## config.mk

```make
export PLATFORM = ihp-sg13g2
export DESIGN_NAME = cp0_exc_ctrl
export DESIGN_NICKNAME = d
export VERILOG_FILES = /design/src/rtl/cp0_exc_ctrl_pkg.sv /design/src/rtl/cp0_exc_ctrl_int_sync.sv /design/src/rtl/cp0_exc_ctrl.sv
export SDC_FILE = /design/constraint.sdc
export NUM_CORES = 1
export LEC_CHECK = 0
export ABC_AREA = 1
export BUFFER_PORTS_ARGS = -buffer_cell sg13g2_buf_2
export CAP_MARGIN = 5
export CORE_UTILIZATION = 40
export CTS_CLUSTER_DIAMETER = 30
export DETAILED_ROUTE_END_ITERATION = 7
export SLEW_MARGIN = 5
export SYNTH_ARGS = -nofsm -noshare
export SYNTH_HDL_FRONTEND = slang
export SYNTH_SLANG_ARGS = --single-unit
```

## constraint.sdc

```tcl
create_clock -name clk -period 1.5 [get_ports clk]
set_clock_uncertainty 0.1 [all_clocks]
set_input_delay 0.15 -clock clk [delete_from_list [all_inputs] [get_ports clk]]
set_output_delay 0.15 -clock clk [all_outputs]
set_load 0.05 [all_outputs]
```

## src/rtl/cp0_exc_ctrl_pkg.sv

```systemverilog
// Shared constants for the CP0 exception sequencer: register indices,
// ExcCode values, Status/Cause bit positions and FSM state encodings.
package cp0_exc_ctrl_pkg;

  // CP0 register indices
  localparam logic [4:0] CP0_BADVADDR = 5'd8;
  localparam logic [4:0] CP0_STATUS   = 5'd12;
  localparam logic [4:0] CP0_CAUSE    = 5'd13;
  localparam logic [4:0] CP0_EPC      = 5'd14;
  localparam logic [4:0] CP0_PRID     = 5'd15;

  // ExcCode values
  localparam logic [4:0] EXC_INT  = 5'd0;
  localparam logic [4:0] EXC_MOD  = 5'd1;
  localparam logic [4:0] EXC_TLBL = 5'd2;
  localparam logic [4:0] EXC_TLBS = 5'd3;
  localparam logic [4:0] EXC_ADEL = 5'd4;
  localparam logic [4:0] EXC_ADES = 5'd5;
  localparam logic [4:0] EXC_IBE  = 5'd6;
  localparam logic [4:0] EXC_DBE  = 5'd7;
  localparam logic [4:0] EXC_SYS  = 5'd8;
  localparam logic [4:0] EXC_BP   = 5'd9;
  localparam logic [4:0] EXC_RI   = 5'd10;
  localparam logic [4:0] EXC_CPU  = 5'd11;
  localparam logic [4:0] EXC_OV   = 5'd12;

  // Status / Cause bit positions
  localparam int unsigned STATUS_IEC = 0;
  localparam int unsigned STATUS_KUC = 1;
  localparam int unsigned STATUS_BEV = 22;
  localparam int unsigned CAUSE_BD   = 31;

  // Sequencer states
  localparam logic [1:0] ST_IDLE  = 2'd0;
  localparam logic [1:0] ST_FLUSH = 2'd1;
  localparam logic [1:0] ST_SAVE  = 2'd2;
  localparam logic [1:0] ST_REDIR = 2'd3;

  // Only address-error exceptions report a faulting address
  function automatic logic is_addr_exc(input logic [4:0] code);
    return (code == EXC_ADEL) || (code == EXC_ADES);
  endfunction

endpackage

```

## src/rtl/cp0_exc_ctrl_int_sync.sv

```systemverilog
// Multi-flop synchronizer bringing the asynchronous hardware interrupt
// lines into the core clock domain.
module cp0_int_sync #(
  parameter int unsigned DEPTH = 2
) (
  input  logic       clk_i,
  input  logic       nrst_i,
  input  logic [5:0] int_i,
  output logic [5:0] int_o
);

  logic [5:0] stage_q [DEPTH];

  // Shift chain of DEPTH flops, cleared by reset
  always_ff @(posedge clk_i or negedge nrst_i) begin
    if (!nrst_i) begin
      for (int unsigned i = 0; i < DEPTH; i++) stage_q[i] <= '0;
    end else begin
      stage_q[0] <= int_i;
      for (int unsigned i = 1; i < DEPTH; i++) stage_q[i] <= stage_q[i-1];
    end
  end

  assign int_o = stage_q[DEPTH-1];

endmodule

```

## src/rtl/cp0_exc_ctrl.sv

```systemverilog
// CP0 exception/interrupt sequencer: arbitrates exceptions against
// interrupts, runs flush -> save -> redirect, and serves MTC0/MFC0/RFE.
module cp0_exc_ctrl
  import cp0_exc_ctrl_pkg::*;
#(
  parameter logic [31:0] EXC_VECTOR = 32'h8000_0080,
  parameter logic [31:0] BEV_VECTOR = 32'hBFC0_0180,
  parameter logic [31:0] PRID_VALUE = 32'h0000_0100,
  parameter int unsigned INT_SYNC   = 2
) (
  input  logic        clk,
  input  logic        nrst,
  input  logic        exc_valid,
  input  logic [4:0]  exc_code,
  input  logic [31:0] exc_pc,
  input  logic        exc_bd,
  input  logic [31:0] exc_badva,
  input  logic [5:0]  int_hw,
  input  logic        rfe,
  input  logic        cp0_wen,
  input  logic [4:0]  cp0_addr,
  input  logic [31:0] cp0_wdata,
  output logic [31:0] cp0_rdata,
  output logic        stall,
  output logic        flush,
  output logic        redir_valid,
  output logic [31:0] redir_pc,
  input  logic        redir_ack,
  output logic        status_kuc,
  output logic        status_iec
);

  if (INT_SYNC < 2) begin : g_bad_sync
    $error("cp0_exc_ctrl: INT_SYNC must be at least 2");
  end

  logic [1:0]  state_q, state_d;
  logic [31:0] status_q, status_d;
  logic        cause_bd_q, cause_bd_d;
  logic [4:0]  cause_code_q, cause_code_d;
  logic [1:0]  cause_sw_q, cause_sw_d;
  logic [31:0] epc_q, epc_d;
  logic [31:0] badva_q, badva_d;
  logic [31:0] redir_pc_q, redir_pc_d;
  logic [4:0]  trig_code_q, trig_code_d;
  logic [31:0] trig_pc_q, trig_pc_d;
  logic        trig_bd_q, trig_bd_d;
  logic [31:0] trig_badva_q, trig_badva_d;

  logic [5:0]  ip_hw;
  logic [31:0] cause_rd;
  logic        int_pend;
  logic        trigger;

  cp0_int_sync #(
    .DEPTH (INT_SYNC)
  ) u_int_sync (
    .clk_i  (clk),
    .nrst_i (nrst),
    .int_i  (int_hw),
    .int_o  (ip_hw)
  );

  assign cause_rd = {cause_bd_q, 15'b0, ip_hw, cause_sw_q, 1'b0, cause_code_q, 2'b00};
  assign int_pend = status_q[STATUS_IEC] & (|(cause_rd[15:8] & status_q[15:8]));
  assign trigger  = exc_valid | int_pend;

  // Next-state: trigger capture in IDLE, register update in SAVE,
  // RFE/MTC0 only in IDLE when no trigger claims the cycle
  always_comb begin
    state_d      = state_q;
    status_d     = status_q;
    cause_bd_d   = cause_bd_q;
    cause_code_d = cause_code_q;
    cause_sw_d   = cause_sw_q;
    epc_d        = epc_q;
    badva_d      = badva_q;
    redir_pc_d   = redir_pc_q;
    trig_code_d  = trig_code_q;
    trig_pc_d    = trig_pc_q;
    trig_bd_d    = trig_bd_q;
    trig_badva_d = trig_badva_q;
    case (state_q)
      ST_IDLE: begin
        if (trigger) begin
          state_d      = ST_FLUSH;
          trig_code_d  = exc_valid ? exc_code : EXC_INT;
          trig_pc_d    = exc_pc;
          trig_bd_d    = exc_bd;
          trig_badva_d = exc_badva;
        end else begin
          if (rfe) status_d[5:0] = {status_q[5:4], status_q[5:2]};
          if (cp0_wen) begin
            case (cp0_addr)
              CP0_STATUS: status_d   = cp0_wdata;
              CP0_CAUSE:  cause_sw_d = cp0_wdata[9:8];
              CP0_EPC:    epc_d      = cp0_wdata;
              default:    ;
            endcase
          end
        end
      end
      ST_FLUSH: state_d = ST_SAVE;
      ST_SAVE: begin
        state_d      = ST_REDIR;
        epc_d        = trig_bd_q ? (trig_pc_q - 32'd4) : trig_pc_q;
        cause_bd_d   = trig_bd_q;
        cause_code_d = trig_code_q;
        if (is_addr_exc(trig_code_q)) badva_d = trig_badva_q;
        status_d[5:0] = {status_q[3:0], 2'b00};
        redir_pc_d   = status_q[STATUS_BEV] ? BEV_VECTOR : EXC_VECTOR;
      end
      ST_REDIR: if (redir_ack) state_d = ST_IDLE;
      default: state_d = ST_IDLE;
    endcase
  end

  // State and architectural registers
  always_ff @(posedge clk or negedge nrst) begin
    if (!nrst) begin
      state_q      <= ST_IDLE;
      status_q     <= 32'h0040_0000;
      cause_bd_q   <= 1'b0;
      cause_code_q <= '0;
      cause_sw_q   <= '0;
      epc_q        <= '0;
      badva_q      <= '0;
      redir_pc_q   <= '0;
      trig_code_q  <= '0;
      trig_pc_q    <= '0;
      trig_bd_q    <= 1'b0;
      trig_badva_q <= '0;
    end else begin
      state_q      <= state_d;
      status_q     <= status_d;
      cause_bd_q   <= cause_bd_d;
      cause_code_q <= cause_code_d;
      cause_sw_q   <= cause_sw_d;
      epc_q        <= epc_d;
      badva_q      <= badva_d;
      redir_pc_q   <= redir_pc_d;
      trig_code_q  <= trig_code_d;
      trig_pc_q    <= trig_pc_d;
      trig_bd_q    <= trig_bd_d;
      trig_badva_q <= trig_badva_d;
    end
  end

  // MFC0 read mux; unimplemented indices read as zero
  always_comb begin
    cp0_rdata = '0;
    case (cp0_addr)
      CP0_BADVADDR: cp0_rdata = badva_q;
      CP0_STATUS:   cp0_rdata = status_q;
      CP0_CAUSE:    cp0_rdata = cause_rd;
      CP0_EPC:      cp0_rdata = epc_q;
      CP0_PRID:     cp0_rdata = PRID_VALUE;
      default:      cp0_rdata = '0;
    endcase
  end

  assign stall       = (state_q != ST_IDLE);
  assign flush       = (state_q == ST_FLUSH);
  assign redir_valid = (state_q == ST_REDIR);
  assign redir_pc    = redir_pc_q;
  assign status_kuc  = status_q[STATUS_KUC];
  assign status_iec  = status_q[STATUS_IEC];

endmodule

```

==> impl_metrics.yaml, run 1 <==
status:
  status: "finished, violations left"
  violations: "max-fanout violations"
critical_path:
  r2r-start: "state_q[0]"
  cp_slowest_cell: "dfrbpq_1"
  startpoint_type: "flip-flop"
  critPathKind: "flip-flop to flip-flop"
  reg2reg_to: "trig_pc_q[0]"
  required_ps: 1640
  critPathCaptureType: "flip-flop"
  path_max_fanout: 8
  path_cells: "buf_1 > nor2_2 > inv_1 > a21oi_2 > buf_4 > buf_2 > nand2_1 > o21ai_1"
  crit_buf_inv: 4
  reg2reg_depth: 8
  max_stage_delay_ps: 180
  reg2reg_setup_slack_ps: 80
  crit_arrival_ps: 1560
  cpLargestDelayFamily: "buffers and inverters"
global_route:
  grt_max_degree: 17
  grt_use_total: 0.0911
  grt_pass1_vias: 8627
  grt_pass1_wl_microns: 60400
  overflow: 0
  antenna_found_initial: 0
finish:
  nFillCells: 2188
  multi_input_area_sq_mm: 0.00639
  area_growth_pct: 35.6
  drive_gt1_frac: 0.210
  area.sequential_sq_mm: 0.00931
  fin_area_sq_mm: 0.0229
  diodes: 0
  finalNetCount: 1580
clock_network:
  clock_latency_ps: 370
  clockBufferDepth: 3
  cts_num_sinks: 190
  tritoncts: "built"
  cts_root_buf: "buf_8"
  cts.clk_slew.worst_paths_ps: 30
  cts-htree-levels: 5
  cts_buffers: 49
floorplan:
  taps: 0
  die_h_microns: 240
  start_util: 0.411
  ioPinCount: 188
  core_area_sq_mm: 0.0411
  num_rows: 53
  die-area_sq_mm: 0.0578
  die_w_microns: 240
power_and_ir_drop:
  p_sw_uw: 4830
  powerDensity_mw_per_mm2: 864
  switching_share: 0.244
  internal_power_uw: 14900
  p_clk_frac: 0.240
  p_leak_uw: 1.32
  seqPwrFrac: 0.527
  pwr-share-comb: 0.233
  vdd_drop_max_mv: 47.6
logic_synthesis:
  synth_comb_area_leader: "simple AND/OR/NAND/NOR gates"
  postSynthAreaPerCell_sq_um: 16.3
  synth_cells: 1036
  ys_seq_area_frac: 0.552
  synthSimpleGateAreaFrac: 0.212
  synthMuxAreaShare: 0.0828
  yosysWarnings: 1
  ys.flop_type: "dfrbpq_1"
  synth_compound_area_frac: 0.0818
  ys_seq_elements: 190
  synth.distinct_cells: 28
  synthXorXnorAreaFrac: 0.000861
  netlist_area_sq_mm: 0.0169
place:
  pre_cts_slack_ps: -88.1
  routabilityCongestion: 0.534
  dp_hpwl_microns: 31200
  place_area_sq_mm: 0.0193
  numPortBuffers: 166
drt:
  antenna_left: 0
  wire_per_inst_microns: 27.2
  routed_via_density: 5.61
  drtIter0Drc: 351
  drt-total-wl_microns: 39700
  drtPass1Iterations: 4
  num_vias: 8193
  drc: 0
worst_hold_path:
  hold_path_depth: 5
  hp-start: "cp0_wdata[2]"
  hp-class: "input port to flip-flop"
  hold_path_end: "epc_q[2]"
sta:
  drv_fanout: 1
  min_period_ps: 1420
  setup_ws_ps: 80.0
  fin_crit_sh: 0.947
  worstMarginPinSlew_ps: 239
  maxSlewViolCount: 0
  finalHoldViolCount: 0
  max_freq_mhz: 704
  final-setup-viol-count: 0
  slew_headroom: 0.905
job:
  drv_cap: 0
[worst reg2reg max path: cells and delay by family (launching register included)]
family / cells / stage delay, ps
simple gates: 2 / 250
buf+inv: 4 / 550
flops: 1 / 180
compound gates: 2 / 210
[layout by cell type (no fill, tap or decap)]
master and n:
nor3_2 1, dfrbpq_1 190, tielo 21, nand2_1 280
o21ai_1 73, a21oi_2 1, nand2_2 6, buf_8 47
buf_1 95, dlygate4sd3_1 114, buf_2 182, a21o_1 1
nor4_2 1, mux2_1 77, nand2b_1 4, nand4_1 4
nor3_1 8, nor2_1 63, nand3b_1 2, inv_2 4
and2_1 2, nor2_2 18, buf_16 18, nand3_1 52
inv_1 82, nor2b_1 15, a22oi_1 34, inv_4 1
xor2_1 1, buf_4 28, a21oi_1 36
[power groups by stage]
stage          logic (uW)  registers (uW)  clock network (uW)
3_3_place_gp         4250           10400                   0
4_1_cts              4550           10400                4770
2_1_floorplan        3040           10200                   0
3_5_place_dp         4330           10500                   0
6_report             4610           10400                4740
5_1_grt              5100           10600                4980
[kinds of logic after synthesis]
family,after synthesis
AND/OR/NAND/NOR,456
flip-flops,190
buffers and inverters,166
AO/OA/AOI/OAI,145
multiplexers,77
XOR/XNOR,1
other,1
[worst max path at each step]
stage                            start           end  slack (ps)  cells past startpoint
after floorplan             state_q[0]  status_q[11]         240                      8
after global placement     cp0_addr[4]     epc_q[26]         -30                     12
after detailed placement   cp0_addr[4]      epc_q[3]         -90                     10
after CTS                 status_q[11]      epc_q[3]          20                     11
after global routing      status_q[11]     epc_q[26]       -0.04                     14
final                       state_q[0]  trig_pc_q[0]          80                      8
[metal layers]
metal | vias to the layer above | share of wire | wire length, microns | track usage
Metal1 | 4341 | - | - | -
Metal2 | 3711 | 0.52 | 20700 | 0.222
Metal3 | 141 | 0.46 | 18100 | 0.150
Metal4 | 0 | 0.023 | 896 | 0
Metal5 | - | 0 | 0 | 0
[registers in the layout (all words and copies together) (netlist names), 2 cells and up]
| name | flops |
|---|---|
| badva_q | 32 |
| redir_pc | 2 |
| u_int_sync.stage_q | 6 |
| trig_badva_q | 32 |
| u_int_sync.int_o | 6 |
| trig_pc_q | 32 |
| state_q | 2 |
| epc_q | 32 |
| cause_sw_q | 2 |
| status_q | 32 |
| trig_code_q | 5 |
| cause_code_q | 5 |
[final cells by class]
class                      instances  share of cell area
inverter                          85              0.0208
timing repair buffer             435               0.220
clock buffer                      49              0.0658
clock inverter                     2            0.000476
sequential                       190               0.407
tie                               21             0.00666
multi-input combinational        679               0.279
[cell usage after synthesis (all sizes together), types with 2 or more instances]
| cell | count | area, sq um |
|---|---|---|
| nor2 | 81 | 642 |
| nor3 | 9 | 88.9 |
| nand4 | 4 | 43.5 |
| and2 | 2 | 18.1 |
| dfrbpq | 190 | 9310 |
| a21oi | 37 | 336 |
| nand2b | 4 | 36.3 |
| nand3 | 52 | 472 |
| nor2b | 15 | 136 |
| buf | 81 | 709 |
| nand2 | 286 | 2090 |
| nand3b | 2 | 25.4 |
| mux2 | 77 | 1400 |
| o21ai | 73 | 662 |
| a22oi | 34 | 369 |
| inv | 85 | 474 |
[stage by stage]
step	utilization	TNS, ps	std cells	hold WS [ps]	total power [uW]
final	0.557	0	1461	12.6	19800
after detailed placement	0.471	-900	1290	86.5	14800
after global placement	0.470	-152	1289	96.7	14700
after CTS	0.553	0	1455	3.60	19700
after global routing	0.557	-0.0406	1461	28.6	20600
after floorplan	-	0	1056	82.2	13300
[what timing repair did]
| item | CTS | global route |
|---|---|---|
| resized for setup | 1 | 23 |
| hold buffers | 114 | 0 |
| endpoints found under the setup margin | 1 | 48 |
| setup buffers | 0 | 6 |
| hold endpoints to repair | 129 | 0 |
| cloned | 0 | 0 |
| pin swaps | 0 | 5 |
Note: power is estimated with default switching activity, not from simulation.
==> inputs of run 2 (changes only) <==
--- a/config.mk
+++ b/config.mk
@@ -9,6 +9,7 @@
 export BUFFER_PORTS_ARGS = -buffer_cell sg13g2_buf_2
 export CAP_MARGIN = 5
 export CORE_UTILIZATION = 40
+export CTS_BUF_LIST = sg13g2_buf_2
 export CTS_CLUSTER_DIAMETER = 30
 export DETAILED_ROUTE_END_ITERATION = 7
 export SLEW_MARGIN = 5
==> run 2 against run 1 <==
Compared with the run above: the flow still finishes with violations (max-fanout violations); die area did not move; total power fell by 15%; critical path depth rose by 6; first-iteration DRC count rose by 1.1%; worst setup slack improved by 18 ps; sequential cell count did not move; largest cell class unchanged; global-route usage fell by 0.080 points; clock power fell by 62%; combinational power barely moved.
==> impl_metrics.yaml, run 2 (synthesis results as in run 1) <==
finish:
  finalNonFillerCells: 1469
  finalNetCount: 1588
  layout_common_cells: "nand2_1, buf_2, dfrbpq_1"
  drive_gt1_frac: 0.212
  layout_commonest_cell: "nand2_1"
  diodes: 0
  area_growth_pct: 30.1
global_route:
  overflow: 0
  antenna_found_initial: 0
  grt_max_degree: 17
  grt_pass1_wl_microns: 59900
  grt_use_total: 0.0903
  grt_pass1_vias: 8640
floorplan:
  core_area_sq_mm: 0.0411
  start_util: 0.411
  die_h_microns: 240
  die-area_sq_mm: 0.0578
  die_w_microns: 240
  ioPinCount: 188
  taps: 0
  num_rows: 53
drt:
  drtIter0Drc: 355
  drtPass1Iterations: 5
  wire_per_inst_microns: 27.0
  antenna_left: 0
  routed_via_density: 5.59
  drc: 0
  drt-total-wl_microns: 39700
  num_vias: 8210
power_and_ir_drop:
  p_leak_uw: 1.34
  p_total_uw: 16800
  vdd_drop_max_mv: 18.2
  powerDensity_mw_per_mm2: 765
critical_path:
  crit_arrival_ps: 1630
  startpoint_type: "flip-flop"
  required_ps: 1730
  critPathCaptureType: "flip-flop"
  crit_start: "u_int_sync.int_o[5]"
  critPathKind: "flip-flop to flip-flop"
  r2r-start: "u_int_sync.int_o[5]"
  path_max_fanout: 6
place:
  dp.cells: 1290
  routabilityCongestion: 0.534
  numPortBuffers: 166
  dp_hpwl_microns: 31200
  pre_cts_slack_ps: -88.1
worst_hold_path:
  hp-start: "int_hw[0]"
  hp-class: "input port to flip-flop"
sta:
  slew_headroom: 0.903
  fin_crit_sh: 0.935
  max_freq_mhz: 713
  finalHoldViolCount: 0
  min_period_ps: 1400
  setup_ws_ps: 98.2
  maxSlewViolCount: 0
  final.setup.tns_ps: 0
  worstMarginPinSlew_ps: 244
  final-setup-viol-count: 0
  drv_fanout: 1
clock_network:
  clock_latency_ps: 450
  cts_buffers: 49
  cts_root_buf: "buf_2"
  cts_num_sinks: 190
  tritoncts: "built"
  cts.clk_slew.worst_paths_ps: 70
  clockBufferDepth: 3
  cts-htree-levels: 5
status:
  status: "finished, violations left"
  violations: "max-fanout violations"
job:
  drv_cap: 0
run 2: changes by cell type in the layout (fill, tap and decap cells not counted), sizes merged:
| cell | previous run | this run |
|---|---|---|
| dlygate4sd3 | 114 | 120 |
| buf | 370 | 372 |
run 2: stage by stage:
| stage | util | hold slack [ps] | cell area, sq um |
|---|---|---|---|
| detailed placement | 0.471 | 86.5 | 19300 |
| floorplan | - | 82.2 | 17000 |
| global route | 0.534 | 3.89 | 21900 |
| global placement | 0.470 | 96.7 | 19300 |
| finish | 0.534 | 74.6 | 21900 |
| CTS | 0.528 | 18.4 | 21700 |
run 2: final cells by class:
type	instances	area, sq um
clock inverter	2	10.9
sequential	190	9320
timing repair buffer	443	5150
multi-input combinational	679	6390
tie	21	152
inverter	85	474
clock buffer	49	445
fill	2305	19100
run 2: final timing paths:
check	end	cells past startpoint	slack, ps
max	epc_q[31]	14	100
min	u_int_sync.stage_q[6]	2	70
max reg2reg	epc_q[31]	14	100
min reg2reg	u_int_sync.int_o[2]	0	100
max in group asynchronous	status_q[4]	5	370
min in group asynchronous	trig_badva_q[25]	3	420
run 2: what timing repair did:
action                                  CTS  global route
endpoints found under the setup margin    1            74
pin swaps                                 0             5
hold buffers                            116             4
hold endpoints to repair                144             9
resized for setup                         1            28
setup buffers                             0             8
run 2: power by group:
group          internal (uW)  total, uW  switching (uW)
sequential              9530      10300             803
clock                    652       1810            1160
combinational           2180       4630            2460
run 2: worst max-delay path: stages, from the launching register on:
cell and delay, ps:
dfrbpq_1 200, nand2_1 50, nand2_1 70, nor2_2 70, nand2_2 70, nand2_2 50
nand2_2 70, nand2_2 70, nand3_1 100, buf_4 110, buf_4 90, buf_1 100
nor2b_1 70, nand2_1 50, nand2_1 30
run 2: layer usage:
| metal | up-vias | global-route usage | routed length [microns] |
|---|---|---|---|
| Metal1 | 4345 | - | - |
| Metal2 | 3749 | 0.219 | 20800 |
| Metal3 | 112 | 0.149 | 18100 |
| Metal4 | 4 | 0 | 694 |
| Metal5 | - | 0 | 25 |
==> inputs of run 3 (changes only) <==
--- a/config.mk
+++ b/config.mk
@@ -8,10 +8,11 @@
 export ABC_AREA = 1
 export BUFFER_PORTS_ARGS = -buffer_cell sg13g2_buf_2
 export CAP_MARGIN = 5
-export CORE_UTILIZATION = 40
-export CTS_BUF_LIST = sg13g2_buf_2
+export CORE_UTILIZATION = 23
+export CTS_BUF_LIST = sg13g2_buf_16
 export CTS_CLUSTER_DIAMETER = 30
 export DETAILED_ROUTE_END_ITERATION = 7
+export PLACE_DENSITY_LB_ADDON = 0.12
 export SLEW_MARGIN = 5
 export SYNTH_ARGS = -nofsm -noshare
 export SYNTH_HDL_FRONTEND = slang
==> run 3 against run 2 <==
Compared with the run above: the flow still finishes with violations (max-fanout violations); hold slack worse by 37 ps; cell count decreased by 0.14%; sequential share of layout area fell by 3.0 points; utilization down 21 points; worst setup slack got worse by 16 ps; maximum frequency decreased by 1.1%; via count down 2.3%; clock power rose to 3.7 times the previous value; combinational power up 4.3%; register-to-register slack gained 40 ps; critical path depth shrank 5; critical path type is now input port to primary output; largest cell class unchanged; highest routed layer is now Metal4.
==> impl_metrics.yaml, run 3 (synthesis results as in run 1) <==
status:
  status: "finished, violations left"
  violations: "max-fanout violations"
drt:
  drt-total-wl_microns: 45800
  drtIter0Drc: 308
  wl_metal4_microns: 175
  drtPass1Iterations: 4
  antenna_left: 0
  routed_via_density: 5.47
  wire_per_inst_microns: 31.2
  routedLengthmetal2_microns: 23300
  drc: 0
  num_vias: 8022
  metal3_length_microns: 22300
clock_network:
  cts_num_sinks: 190
  clockBufferDepth: 3
  tritoncts: "built"
  cts-htree-levels: 5
  clock_latency_ps: 300
  cts_root_buf: "buf_16"
  cts_buffers: 49
  cts.clk_slew.worst_paths_ps: 20
worst_hold_path:
  hp-class: "input port to flip-flop"
power_and_ir_drop:
  vdd_drop_max_mv: 34.5
  powerDensity_mw_per_mm2: 925
  p_leak_uw: 3.21
global_route:
  overflow: 0
  grt_use_total: 0.0638
  metal4_usage: 0
  grt_pass1_vias: 8880
  metal3_usage: 0.115
  grt_max_degree: 17
  use_metal2: 0.143
  top_usage_layer: "Metal2"
  grt_pass1_wl_microns: 66500
  antenna_found_initial: 0
floorplan:
  core_area_sq_mm: 0.0725
  ioPinCount: 188
  num_rows: 71
  start_util: 0.233
  die_w_microns: 306
  die-area_sq_mm: 0.0935
  die_h_microns: 306
  taps: 0
critical_path:
  required_ps: 1250
  critPathCaptureType: "primary output"
  critPathKind: "input port to primary output"
  path_max_fanout: 8
  crit_arrival_ps: 1170
  startpoint_type: "input port"
sta:
  maxSlewViolCount: 0
  drv_fanout: 1
  max_freq_mhz: 706
  fin_crit_sh: 0.945
  final-setup-viol-count: 0
  min_period_ps: 1420
  final.setup.tns_ps: 0
  worstMarginPinSlew_ps: 249
  finalHoldViolCount: 0
  rsz0062_at_grt: "false"
  slew_headroom: 0.901
  setup_ws_ps: 82.6
place:
  numPortBuffers: 166
  routabilityCongestion: 0.508
  pre_cts_slack_ps: 22.9
  dp_hpwl_microns: 37000
finish:
  finalNetCount: 1586
  nFillCells: 4836
  area_growth_pct: 40.1
  layout_common_cells: "nand2_1, buf_2, dfrbpq_1"
  drive_gt1_frac: 0.224
  diodes: 0
  layout_commonest_cell: "nand2_1"
job:
  drv_cap: 0
==> run 3: cell count changes in the layout (fill, tap and decap cells not counted), moves of 2 or more <==
cell / previous run / this run
buf_2: 232 / 202
nor2_2: 19 / 17
dlygate4sd3_1: 120 / 109
buf_16: 2 / 50
buf_8: 16 / 19
nand2_2: 6 / 8
nand2_1: 280 / 278
nor2_1: 62 / 64
buf_4: 25 / 19
buf_1: 97 / 91
==> run 3: repair_timing <==
| item | in CTS | in global routing |
|---|---|---|
| pin swaps | 0 | 4 |
| cloned | 0 | 0 |
| hold buffers | 109 | 0 |
| endpoints found under the hold margin | 110 | 0 |
| gates resized for setup | 2 | 27 |
| setup buffers | 0 | 6 |
| setup endpoints to repair | 1 | 74 |
==> run 3: area by class of cell <==
type,instances,area (sq um),share of cell area
sequential,190,9310,0.394
multi-input combinational,679,6400,0.271
timing repair buffer,441,5040,0.213
clock buffer,49,2220,0.0941
inverter,85,475,0.0201
tie,21,152,0.00645
clock inverter,2,10.9,0.000461
==> run 3: worst paths after layout <==
kind	endpoint	slack (ps)	depth (start not counted)	startpoint
min in group asynchronous	status_q[23]	130	2	nrst
setup / recovery	cp0_rdata[14]	80	9	cp0_addr[1]
max in group asynchronous	trig_badva_q[12]	760	3	nrst
hold / removal	epc_q[5]	40	4	cp0_wdata[5]
hold reg to reg	u_int_sync.int_o[5]	90	0	u_int_sync.stage_q[11]
setup reg to reg	epc_q[29]	140	11	trig_pc_q[10]
==> run 3: critical path, stage by stage <==
cell,delay [ps]
buf_2,90
nor2_1,80
inv_2,70
nor4_2,190
buf_8,150
buf_2,110
a22oi_1,70
nand2_1,90
buf_2,160
==> run 3: where the power goes <==
group	internal, uW	switching (uW)	total, uW
registers	9620	755	10400
logic	2220	2610	4830
clock network	4740	1910	6650
==> run 3: per-stage QoR <==
stage	hold slack, ps	instances	power [uW]	util	area, sq um
after floorplan	82.2	1056	13300	-	17000
after global placement	85.2	1301	15000	0.268	19400
after detailed placement	86.4	1301	15000	0.268	19400
after CTS	12.3	1461	21900	0.323	23500
after global routing	29.5	1467	22900	0.326	23600
final	37.8	1467	21800	0.326	23600
==> run 3: per-layer routing <==
| metal | vias to the layer above | part of all wire |
|---|---|---|
| Metal1 | 4340 | - |
| Metal2 | 3638 | 0.51 |
| Metal3 | 44 | 0.49 |
| Metal4 | 0 | 0.0038 |
| Metal5 | - | 0 |
